[config.mk]
export PLATFORM = ihp-sg13g2
export DESIGN_NAME = count_seq_monitor
export DESIGN_NICKNAME = d
export VERILOG_FILES = /design/src/rtl/count_seq_pkg.sv /design/src/rtl/count_step_classify.sv /design/src/rtl/count_seq_monitor.sv
export SDC_FILE = /design/constraint.sdc
export NUM_CORES = 1
export LEC_CHECK = 0
export BUFFER_PORTS_ARGS = -buffer_cell sg13g2_buf_2
export CORE_AREA = 18 18 81 84
export CTS_CLUSTER_DIAMETER = 200
export CTS_CLUSTER_SIZE = 8
export DETAILED_ROUTE_END_ITERATION = 12
export DIE_AREA = 0 0 99 102
export HOLD_SLACK_MARGIN = 0.08
export PLACE_DENSITY = 0.66
export SETUP_SLACK_MARGIN = 0.4
export SYNTH_ARGS = -nofsm -noshare
export SYNTH_HDL_FRONTEND = slang
export SYNTH_SLANG_ARGS = --single-unit
export TNS_END_PERCENT = 10
[constraint.sdc]
create_clock -name clk -period 1.6 [get_ports clk]
set_input_delay 0.16 -clock clk [delete_from_list [all_inputs] [get_ports clk]]
set_output_delay 0.16 -clock clk [all_outputs]
set_load 0.01 [all_outputs]
[src/rtl/count_seq_pkg.sv]
// Shared types and constants for the counter sequence monitor and related counter checkers.
package count_seq_pkg;

    typedef enum logic [1:0] {
        IDLE,
        TRACK,
        FAULT
    } state_e;

    typedef enum logic [1:0] {
        STEP_HOLD,
        STEP_UP,
        STEP_DOWN,
        STEP_ILLEGAL
    } step_e;

    localparam logic MODE_UP   = 1'b0;
    localparam logic MODE_DOWN = 1'b1;

endpackage

[src/rtl/count_step_classify.sv]
// Combinational step classifier: compares a previous and current count modulo 2^WIDTH.
module count_step_classify
    import count_seq_pkg::*;
#(
    parameter int unsigned WIDTH = 3
) (
    input  logic [WIDTH-1:0] prev_i,
    input  logic [WIDTH-1:0] count_i,
    output step_e            step_o
);

    logic [WIDTH-1:0] delta;

    always_comb begin
        delta = count_i - prev_i;
        if (delta == '0) begin
            step_o = STEP_HOLD;
        end else if (delta == WIDTH'(1)) begin
            step_o = STEP_UP;
        end else if (delta == '1) begin
            step_o = STEP_DOWN;
        end else begin
            step_o = STEP_ILLEGAL;
        end
    end

endmodule

[src/rtl/count_seq_monitor.sv]
// Monitors an up/down counter: classifies steps, flags wraps and sequence faults.
// Optional wrap-period measurement is enabled by defining COUNT_SEQ_MONITOR_PERIOD_EN.
module count_seq_monitor
    import count_seq_pkg::*;
#(
    parameter int unsigned WIDTH = 3,
    parameter int unsigned CNT_W = 8
) (
    input  logic             clk,
    input  logic             rst,
    input  logic [WIDTH-1:0] count,
    input  logic             mode,
    input  logic             clr,
    output logic             ovf,
    output logic             unf,
    output logic [CNT_W-1:0] wrap_cnt,
    output logic             dir_err,
    output logic             step_err,
    output logic             tracking
`ifdef COUNT_SEQ_MONITOR_PERIOD_EN
    ,
    output logic [CNT_W-1:0] last_period
`endif
);

    localparam logic [WIDTH-1:0] CntMax  = '1;
    localparam logic [CNT_W-1:0] TallyMax = '1;

    state_e           state_q, state_d;
    logic [WIDTH-1:0] prev_q, prev_d;
    logic             mode_q, mode_d;
    logic             ovf_q, ovf_d;
    logic             unf_q, unf_d;
    logic [CNT_W-1:0] wrap_q, wrap_d;
    logic             dir_err_q, dir_err_d;
    logic             step_err_q, step_err_d;
    step_e            step;

    count_step_classify #(
        .WIDTH (WIDTH)
    ) u_classify (
        .prev_i  (prev_q),
        .count_i (count),
        .step_o  (step)
    );

    always_comb begin
        state_d    = state_q;
        prev_d     = count;
        mode_d     = mode;
        ovf_d      = 1'b0;
        unf_d      = 1'b0;
        wrap_d     = wrap_q;
        dir_err_d  = dir_err_q;
        step_err_d = step_err_q;

        if (clr) begin
            state_d    = IDLE;
            wrap_d     = '0;
            dir_err_d  = 1'b0;
            step_err_d = 1'b0;
        end else begin
            unique case (state_q)
                IDLE: state_d = TRACK;
                TRACK: begin
                    // mode_q is the mode that produced the step now visible on count.
                    unique case (step)
                        STEP_UP: begin
                            ovf_d = (prev_q == CntMax);
                            if (mode_q == MODE_DOWN) dir_err_d = 1'b1;
                        end
                        STEP_DOWN: begin
                            unf_d = (prev_q == '0);
                            if (mode_q == MODE_UP) dir_err_d = 1'b1;
                        end
                        STEP_ILLEGAL: begin
                            step_err_d = 1'b1;
                            state_d    = FAULT;
                        end
                        default: ;
                    endcase
                end
                FAULT: ;
                default: state_d = IDLE;
            endcase

            if ((ovf_d || unf_d) && (wrap_q != TallyMax)) begin
                wrap_d = wrap_q + CNT_W'(1);
            end
        end
    end

    always_ff @(posedge clk or negedge rst) begin
        if (!rst) begin
            state_q    <= IDLE;
            prev_q     <= '0;
            mode_q     <= 1'b0;
            ovf_q      <= 1'b0;
            unf_q      <= 1'b0;
            wrap_q     <= '0;
            dir_err_q  <= 1'b0;
            step_err_q <= 1'b0;
        end else begin
            state_q    <= state_d;
            prev_q     <= prev_d;
            mode_q     <= mode_d;
            ovf_q      <= ovf_d;
            unf_q      <= unf_d;
            wrap_q     <= wrap_d;
            dir_err_q  <= dir_err_d;
            step_err_q <= step_err_d;
        end
    end

    assign ovf      = ovf_q;
    assign unf      = unf_q;
    assign wrap_cnt = wrap_q;
    assign dir_err  = dir_err_q;
    assign step_err = step_err_q;
    assign tracking = (state_q == TRACK);

`ifdef COUNT_SEQ_MONITOR_PERIOD_EN
    logic [CNT_W-1:0] cyc_q, cyc_d;
    logic [CNT_W-1:0] period_q, period_d;

    // Period is the number of edges between consecutive overflow events.
    always_comb begin
        cyc_d    = cyc_q;
        period_d = period_q;
        if (clr) begin
            cyc_d    = '0;
            period_d = '0;
        end else if (ovf_d) begin
            period_d = (cyc_q == TallyMax) ? TallyMax : cyc_q + CNT_W'(1);
            cyc_d    = '0;
        end else if (cyc_q != TallyMax) begin
            cyc_d = cyc_q + CNT_W'(1);
        end
    end

    always_ff @(posedge clk or negedge rst) begin
        if (!rst) begin
            cyc_q    <= '0;
            period_q <= '0;
        end else begin
            cyc_q    <= cyc_d;
            period_q <= period_d;
        end
    end

    assign last_period = period_q;
`endif

endmodule
==> results by group, run 1 <==
Worst setup path
  – Setup slack, reg-to-reg: 0.41 ns
  – Critical R2R Launch: prev_q[0]$_DFF_PN0_
  – Startpoint types: flip-flop
  – CP cell instances: nor2b_2 -> nand4_1 -> a221oi_1 -> buf_2 -> a21o_1 -> a21oi_1
  – Crit path launch: prev_q[0]$_DFF_PN0_
  – Required time of the worst setup path: 1.68 ns
  – Crit path largest cell delay: 0.23 ns
  – Worst setup path category: reg2reg
  – Critical Path Sink Type: flip-flop
  – Crit-path max FO: 4
  – Crit-path slowest cell: nand4_1
  – Worst endpoint data arrival time: 1.27 ns

Timing
  – Setup Total Neg Slack: 0 ns
  – Max-fanout violation count: 0
  – Setup ws final: 0.413 ns
  – Pins Over Slew Limit: 0
  – Final hold vios: 0
  – Minimum clock period: 1.19 ns
  – Worst slew margin: 90.9%
  – Tcrit/Tclk final: 74.2%
  – Tightest Pin Transition: 0.229 ns
  – Setup violations, final: 0
  – Clock Skew: 0.00607 ns
  – Fmax: 842 MHz
  – RSZ-0062 raised after global routing: yes

Floorplanning
  – Die Height: 102 µm
  – Initial cell density of the core: 42.0%
  – Core area: 0.00401 mm²
  – Die ar.: 0.0101 mm²
  – I/O pin cnt: 20
  – Tap Count: 0
  – Cell Rows: 17
  – Die width: 99 µm

Routing
  – DRC: 0
  – DR WL/cell: 21.6 µm
  – ANT nets after route: 0
  – Via density: 5.79
  – DR iter-0 viols: 30
  – Metal3 Routed Length: 1.28 mm
  – Routed wl Metal4: 45 µm
  – Wl on Metal2: 1.70 mm
  – Routed vias: 810
  – Drt pass-1 iters: 4
  – WL final: 3.02 mm

Yosys
  – XOR/XNOR Fraction of Synth Area: 2.58%
  – Seq cells post-synth: 18
  – Post-synthesis mux area share: 6.67%
  – Seq/Total Area, Yosys: 52.3%
  – Synth cell types: 25
  – Compound-cell area share of the yosys netlist: 11.0%
  – Synth Instances: 95
  – Simple-Gate Fraction of Synth Area: 23.7%
  – Yosys warns: 1
  – Largest family of logic cells by synthesized area: simple AND/OR/NAND/NOR gates
  – Netlist Area Pre-Place: 0.00169 mm²
  – Net Count, Synth: 102
  – Syn Area/Cell: 17.7 µm²

Global route
  – Number of antenna violations at the first check in global routing: 0
  – Total Routing Usage GR: 4.47%
  – First-pass GRT wire length: 4.80 mm
  – Vias in the first global route: 813
  – Largest net degree at the start of global routing: 9
  – Congestion Overflow GR: 0

Min path
  – Worst min-delay path category: in2async

Finish
  – Commonest cells after routing, fill and taps aside: buf_2 (28), dfrbpq_1 (15), buf_1 (12)
  – ANT cells: 0
  – Commonest non-fill, non-tap cell in the layout: buf_2
  – Fill cells: 224
  – Ratio of cells with drive above 1 in the final layout: 28.6%
  – Final #Nets: 147
  – Layout area overhead: 25.7%

Clocking
  – Clk root buf: buf_2
  – Worst skew pair latency: 0.20 ns
  – # clock sinks: 18
  – CTS tree: done
  – Clock buffer count from CTS: 5
  – Max H-tree Level: 2
  – CTS clk-pin slew, worst paths: 0.06 ns
  – CTS Buffer Depth: 2

Placed design
  – HPWL after DPL: 2.19 mm
  – Final GP Congestion: 0.455
  – Setup WS pre-CTS: 0.265 ns
  – PortBufs: 19

Power and ir drop
  – VDD IR max: 3890 µV
  – Power Dens Cells: 417 mW/mm²
  – P_leak: 0.130 µW

Job
  – Max Cap Viol: 0

Run status
  – Status: completed
## where the power goes
| part | total (µW) | switching [µW] | internal [µW] |
|---|---|---|---|
| clock | 168 | 102 | 65.8 |
| sequential | 628 | 6.28 | 622 |
| combinational | 88.3 | 44.0 | 44.3 |
| total | 885 | 153 | 732 |
## repair_timing
item                                    CTS  global route
gates resized for setup                   0             5
hold endpoints to repair                  4             0
pin swaps                                 3             6
setup buffers                             2            11
hold buffers                              4             0
endpoints found under the setup margin    8             9
## worst max-delay path: cells and delay by family (launching register included)
| family | cells | cell delay [ns] |
|---|---|---|
| compound gates | 3 | 0.37 |
| simple gates | 2 | 0.36 |
| flops | 1 | 0.21 |
| buf+inv | 1 | 0.13 |
## state kept, by name, indices dropped and copies added, names as in the netlist
| signal | flops |
|---|---|
| wrap_cnt | 8 |
| ovf | 1 |
| prev_q | 3 |
| unf | 1 |
| mode_q | 1 |
| step_err | 1 |
| state_q | 2 |
| dir_err | 1 |
## synth_stat cells
cell type,instances,area share [%]
xnor2_1,2,1.7
and2_1,2,1.1
nor3_1,1,0.54
nor2b_2,4,3.0
nand4_1,5,3.2
nor2b_1,6,3.2
nand2b_1,2,1.1
a221oi_1,2,1.7
a22oi_1,2,1.3
nor4_1,3,1.9
inv_1,9,2.9
or3_1,1,0.75
a21o_1,3,2.3
nand3_1,5,2.7
dfrbpq_1,18,52
or2_1,1,0.54
mux2_1,4,4.3
a21oi_1,9,4.8
nor2_1,5,2.2
mux2_2,2,2.4
nand2_1,2,0.86
a21oi_2,1,0.86
xor2_1,1,0.86
buf_1,2,0.86
and4_1,3,2.6
## layout make-up
class,instances,area (µm²),share of cell area (%)
Sequential cell,18,887,41.9
Multi-Input combinational cell,66,751,35.4
Timing Repair Buffer,40,376,17.7
Inverter,9,49.0,2.31
Clock buffer,5,45.4,2.14
Clock inverter,2,10.9,0.514
## worst paths after layout
path	endpoint	depth (start not counted)
min reg2reg	state_q[0]$_DFFE_PN0P_	1
max	wrap_cnt[1]$_DFFE_PN0P_	6
min in group clk	wrap_cnt[5]$_DFFE_PN0P_	3
min	wrap_cnt[2]$_DFFE_PN0P_	1
max reg2reg	wrap_cnt[1]$_DFFE_PN0P_	6
max in group asynchronous	dir_err$_DFFE_PN0P_	2
## metrics by stage
stage | utilization (%) | total power, µW | instances | cell area, µm² | hold slack, ns
4_1_cts | 50.1 | 882 | 129 | 2010 | 0.158
5_1_grt | 52.9 | 920 | 140 | 2120 | 0.139
3_5_place_dp | 46.7 | 711 | 116 | 1870 | 0.252
3_3_place_gp | 46.7 | 710 | 116 | 1870 | 0.252
6_report | 52.9 | 885 | 140 | 2120 | 0.160
2_1_floorplan | - | 682 | 95 | 1690 | 0.192
## cell families after synthesis
group,Yosys count
and+or+nand+nor,40
muxes,6
AOI/OAI and AO/OA,17
xor gates and xnor gates,3
buffers and inverters,11
DFF,18
## routing by layer
layer | vias up | global-route usage (%) | share of wire, %
Metal3 | 8 | 6.80 | 42
Metal2 | 364 | 11.6 | 56
Metal4 | 0 | 0 | 1.5
Metal5 | - | 0 | 0
Metal1 | 438 | - | -
Note: power is estimated with default switching activity, not from simulation.
==> run 2: changes to the inputs <==
Clock period 1.6 ns to 1.18 ns, I/O delays scaled along.
==> results by group, run 2 (same netlist as run 1, synthesis figures left out) <==
Worst setup path
  – Crit-path slowest cell: mux2_2
  – Reg2Reg Capture Point: step_err$_DFFE_PN0P_
  – Worst endpoint data arrival time: 1.22 ns
  – Critical R2R Launch: prev_q[2]$_DFF_PN0_
  – Startpoint types: flip-flop
  – Crit-path max FO: 4
  – Required time of the worst setup path: 1.25 ns
  – Worst setup path category: reg2reg
  – Worst reg2reg path depth: 5
  – Critical Path Sink Type: flip-flop
  – Crit path largest cell delay: 0.23 ns
  – Setup slack, reg-to-reg: 0.04 ns
  – Crit path launch: prev_q[2]$_DFF_PN0_
  – CP cell instances: xor2_1 -> mux2_2 -> a221oi_1 -> nand2_1 -> a21oi_1

Finish
  – Max FFs per register: 8
  – Ratio of cells with drive above 1 in the final layout: 29.1%
  – ANT cells: 0
  – Layout area overhead: 26.2%
  – Commonest cells after routing, fill and taps aside: buf_2 (28), dfrbpq_1 (14), buf_1 (13)
  – Final #Nets: 147
  – Fin cells: 141
  – Commonest non-fill, non-tap cell in the layout: buf_2

Floorplanning
  – Tap Count: 0
  – Cell Rows: 17
  – Die ar.: 0.0101 mm²
  – Initial cell density of the core: 42.0%
  – I/O pin cnt: 20
  – Die width: 99 µm
  – Die Height: 102 µm
  – Core area: 0.00401 mm²

Global route
  – Metal2 GRT Util: 12.4%
  – GR peak layer: Metal2
  – Largest net degree at the start of global routing: 9
  – Number of antenna violations at the first check in global routing: 0
  – Metal4 GRT Util: 0%
  – Vias in the first global route: 888
  – Metal3 GRT Util: 7.36%
  – Total Routing Usage GR: 4.82%
  – Congestion Overflow GR: 0
  – First-pass GRT wire length: 5.28 mm

Power and ir drop
  – P_leak: 0.124 µW
  – Power Dens Cells: 572 mW/mm²
  – Total power: 1220 µW
  – VDD IR max: 2860 µV

Job
  – Max Cap Viol: 0

Placed design
  – HPWL after DPL: 2.32 mm
  – Final GP Congestion: 0.456
  – Inst Count DP: 124
  – Setup WS pre-CTS: -0.0444 ns
  – PortBufs: 19

Min path
  – Worst Hold Launch: count[2]
  – WHS Path Cells: 1
  – Worst min-delay path category: in2reg
  – Hold Path Sink: prev_q[2]$_DFF_PN0_

Run status
  – Status: completed

Timing
  – Worst slew margin: 90.5%
  – Tcrit/Tclk final: 96.9%
  – Max-fanout violation count: 0
  – Setup ws final: 0.0372 ns
  – Pins Over Slew Limit: 0
  – Clock Skew: 0.00830 ns
  – Final hold vios: 0
  – Minimum clock period: 1.14 ns
  – Setup violations, final: 0
  – Fmax: 875 MHz
  – Tightest Pin Transition: 0.238 ns
  – RSZ-0062 raised after global routing: yes

Clocking
  – CTS tree: done
  – Clk root buf: buf_2
  – # clock sinks: 18
  – Max H-tree Level: 2
  – Clock buffer count from CTS: 5
  – CTS clk-pin slew, worst paths: 0.06 ns
  – CTS Buffer Depth: 2
  – Worst skew pair latency: 0.20 ns

Routing
  – Routed vias: 837
  – DR iter-0 viols: 48
  – ANT nets after route: 0
  – DRC: 0
  – Drt pass-1 iters: 4
  – DR WL/cell: 22.0 µm
  – Via density: 5.94
  – WL final: 3.11 mm
[run 2: through the flow]
stage | area [µm²] | utilization (%) | setup TNS, ns | hold WS [ns]
after floorplan | 1690 | - | 0 | 0.150
after global placement | 1930 | 48.2 | -0.0132 | 0.209
after detailed placement | 1930 | 48.2 | -0.0851 | 0.210
after CTS | 2080 | 51.9 | 0 | 0.0184
after global routing | 2130 | 53.0 | -0.185 | -0.00589
final | 2130 | 53.0 | 0 | 0.0293
[run 2: cell type report]
class,count,area [µm²]
fillers,244,1880
flip-flops and latches,18,889
multi-input cells,66,748
repair buffers,40,377
clock buffers,6,52.6
inverters,9,49.0
clock inverters,2,10.9
[run 2: worst max path at each step]
stage	endpoint	slack [ns]
2_1_floorplan	wrap_cnt[1]$_DFFE_PN0P_	0.07
3_3_place_gp	step_err$_DFFE_PN0P_	-0.009
3_5_place_dp	state_q[1]$_DFFE_PN0P_	-0.04
4_1_cts	step_err$_DFFE_PN0P_	0.05
5_1_grt	step_err$_DFFE_PN0P_	-0.05
6_report	step_err$_DFFE_PN0P_	0.04
[run 2: per-layer routing]
layer	share of wire [%]	wire length, µm
Metal5	0	0
Metal4	2.2	67
Metal3	42	1310
Metal2	56	1720
[run 2: timing repair]
| item | CTS | global route |
|---|---|---|
| resized for setup | 2 | 6 |
| setup endpoints to repair | 15 | 15 |
| setup buffers | 4 | 0 |
| endpoints found under the hold margin | 4 | 4 |
| pin swaps | 7 | 3 |
| hold buffers | 3 | 2 |
[run 2: report_power, final]
part	switching [µW]	internal (µW)
clock network	141	98.7
logic	60.8	64.7
registers	8.80	843
total	210	1010
[run 2: critical path, delay by kind of cell (launching register included)]
| kind | cells | cell delay (ns) |
|---|---|---|
| compound gates | 2 | 0.27 |
| xor+xnor | 1 | 0.20 |
| flops | 1 | 0.20 |
| mux | 1 | 0.23 |
| simple gates | 1 | 0.11 |
==> run 3: changes to the inputs <==
Settings changed: ABC_AREA set to 1, ABC_CLOCK_PERIOD_IN_PS set to 1180, BUFFER_PORTS_ARGS -buffer_cell sg13g2_buf_2 to unset, DONT_BUFFER_PORTS set to 1, PLACE_DENSITY 0.66 to unset.
==> results by group, run 3 <==
Yosys
  – Yosys warns: 1
  – Most frequent cells after synthesis: dfrbpq_1 (18), nand2_1 (12), nor2_1 (11)
  – Post-synth top flop: dfrbpq_1
  – Seq cells post-synth: 18
  – Netlist Area Pre-Place: 0.00167 mm²
  – Top post-synthesis cells by area: dfrbpq_1 (53%), nand2_2 (5.9%), nand3_1 (5.4%), nand2_1 (5.2%), nor2_1 (4.8%)
  – Syn Area/Cell: 16.0 µm²
  – Synth Instances: 104
  – Net Count, Synth: 111
  – Seq/Total Area, Yosys: 52.9%
  – Largest area contributor in the netlist: dfrbpq_1
  – Most numerous cell in the Yosys netlist: dfrbpq_1
  – Post-synth top area share: 52.9%
  – Synth cell types: 21

Worst setup path
  – Worst setup path category: reg2reg
  – Setup slack, reg-to-reg: 0.02 ns
  – Required time of the worst setup path: 1.27 ns
  – Worst endpoint data arrival time: 1.24 ns
  – Startpoint types: flip-flop
  – Critical Path Sink Type: flip-flop
  – Critical R2R Launch: prev_q[1]$_DFF_PN0_
  – Reg2Reg Capture Point: wrap_cnt[3]$_DFFE_PN0P_
  – Worst reg2reg path depth: 8
  – Crit-path max FO: 6

Routing
  – Drt pass-1 iters: 4
  – ANT nets after route: 0
  – DR iter-0 viols: 58
  – DRC: 0
  – Via density: 5.41
  – Routed vias: 801
  – WL final: 2.94 mm
  – DR WL/cell: 19.8 µm

Power and ir drop
  – Sequential power share: 71.8%
  – Clock share of power: 19.5%
  – Switching power total: 208 µW
  – P_leak: 0.130 µW
  – Int Power: 994 µW
  – Comb power frac: 8.7%
  – Power Dens Cells: 586 mW/mm²
  – Sw Ratio: 17.3%
  – VDD IR max: 2650 µV

Global route
  – Congestion Overflow GR: 0
  – Total Routing Usage GR: 4.44%
  – Number of antenna violations at the first check in global routing: 0
  – Vias in the first global route: 802
  – Largest net degree at the start of global routing: 19
  – First-pass GRT wire length: 4.81 mm

Placed design
  – Final GP Congestion: 0.473
  – Inst Count DP: 113
  – PortBufs: 0
  – HPWL after DPL: 1.99 mm
  – Area post-placement: 0.00173 mm²

Clocking
  – CTS clk-pin slew, worst paths: 0.06 ns
  – Hold Buf Count CTS: 5
  – # clock sinks: 18
  – CTS tree: done
  – Clk root buf: buf_2
  – Worst skew pair latency: 0.19 ns
  – CTS Buffer Depth: 2
  – Max H-tree Level: 2
  – Clock buffer count from CTS: 5

Floorplanning
  – Die width: 99 µm
  – Core area: 0.00401 mm²
  – Initial cell density of the core: 41.5%
  – Die ar.: 0.0101 mm²
  – Die Height: 102 µm
  – I/O pin cnt: 20
  – Tap Count: 0
  – Cell Rows: 17

Timing
  – Hold_ws: -0.0250 ns
  – Worst slew margin: 90.2%
  – Fmax: 865 MHz
  – Final hold vios: 7
  – Tcrit/Tclk final: 98.0%
  – Max-fanout violation count: 0
  – Setup violations, final: 0
  – Minimum clock period: 1.16 ns
  – Tightest Pin Transition: 0.246 ns
  – Clock Skew: 0.00967 ns
  – Pins Over Slew Limit: 0
  – RSZ-0062 raised after global routing: yes

Finish
  – Fill cells: 242
  – Commonest non-fill, non-tap cell in the layout: buf_1
  – ANT cells: 0
  – Layout area overhead: 23.1%
  – Final #Nets: 154
  – Commonest cells after routing, fill and taps aside: buf_1 (29), dfrbpq_1 (15), nand2_1 (12)
  – Final instance area: 0.00205 mm²
  – Max FFs per register: 8
  – Ratio of cells with drive above 1 in the final layout: 20.3%
  – Fin cells: 148

Run status
  – Failing checks: hold timing
  – Status: finished, violations left

Min path
  – Worst Hold Launch: clr
  – Hold Path Sink: dir_err$_DFFE_PN0P_
  – Worst min-delay path category: in2reg
  – WHS Path Cells: 1

Job
  – Max Cap Viol: 0
==> run 3: changes by cell type after synthesis, moves of 3 or more <==
cell     before  now
nand2_1       2   12
nand2_2       0    9
nor2_1        5   11
nor2b_1       6    0
nand3_1       5   10
mux2_1        4    0
a21o_1        3    0
and4_1        3    0
inv_2         0    3
nor2b_2       4    1
o21ai_1       0    3
==> run 3: worst max-delay path, stage by stage, from the launching register on <==
cell,delay [ns]
dfrbpq_2,0.22
xnor2_1,0.11
xnor2_1,0.15
nand4_1,0.19
nand2_2,0.12
buf_2,0.11
nand3_1,0.08
nand2_1,0.05
nor2_1,0.03
==> run 3: repair_timing <==
item,CTS,global route
setup buffers,16,3
pin swaps,5,7
hold endpoints to repair,29,7
endpoints found under the setup margin,14,27
gates resized for setup,2,2
==> run 3: through the flow <==
step / TNS (ns) / setup WS, ns / power (µW) / utilization [%]
2_1_floorplan: 0 / 0.103 / 932 / -
3_3_place_gp: 0 / 0.0192 / 948 / 43.1
3_5_place_dp: -0.00952 / -0.00952 / 951 / 43.1
4_1_cts: 0 / 0.0518 / 1200 / 49.9
5_1_grt: -0.659 / -0.0986 / 1250 / 51.1
6_report: 0 / 0.0236 / 1200 / 51.1
==> run 3: layout make-up <==
type | instances | area (µm²) | share of cell area (%)
Sequential cell | 18 | 887 | 43.3
Inverter | 13 | 81.6 | 3.98
Multi-Input combinational cell | 72 | 691 | 33.7
Timing Repair Buffer | 37 | 327 | 15.9
Clock buffer | 6 | 52.6 | 2.57
Clock inverter | 2 | 10.9 | 0.531
==> run 3: worst max path at each step <==
stage / startpoint / slack [ns] / to
floorplan: wrap_cnt[1]$_DFFE_PN0P_ / 0.10 / wrap_cnt[5]$_DFFE_PN0P_
global placement: prev_q[1]$_DFF_PN0_ / 0.02 / wrap_cnt[3]$_DFFE_PN0P_
detailed placement: prev_q[1]$_DFF_PN0_ / -0.01 / wrap_cnt[3]$_DFFE_PN0P_
CTS: prev_q[1]$_DFF_PN0_ / 0.05 / wrap_cnt[7]$_DFFE_PN0P_
global route: prev_q[1]$_DFF_PN0_ / -0.1 / wrap_cnt[4]$_DFFE_PN0P_
finish: prev_q[1]$_DFF_PN0_ / 0.02 / wrap_cnt[3]$_DFFE_PN0P_
==> run 3: power by group through the flow <==
stage                     sequential (µW)  clock (µW)  combinational (µW)
after CTS                             862         243                97.6
after global routing                  862         275                 118
after detailed placement              876           0                75.2
after global placement                875           0                72.4
after floorplan                       873           0                58.9
final                                 863         235                 105
==> run 3: cell families after synthesis <==
| logic type | synth area share [%] |
|---|---|
| AO/OA/AOI/OAI | 6.86 |
| XOR/XNOR | 6.10 |
| buffers and inverters | 5.77 |
| flip-flops | 52.9 |
| AND/OR/NAND/NOR | 28.3 |
==> run 3: layer usage <==
metal / GRT usage [%] / wire (µm)
Metal2: 11.6 / 1600
Metal4: 0 / 83
Metal5: 0 / 0
Metal3: 6.69 / 1250
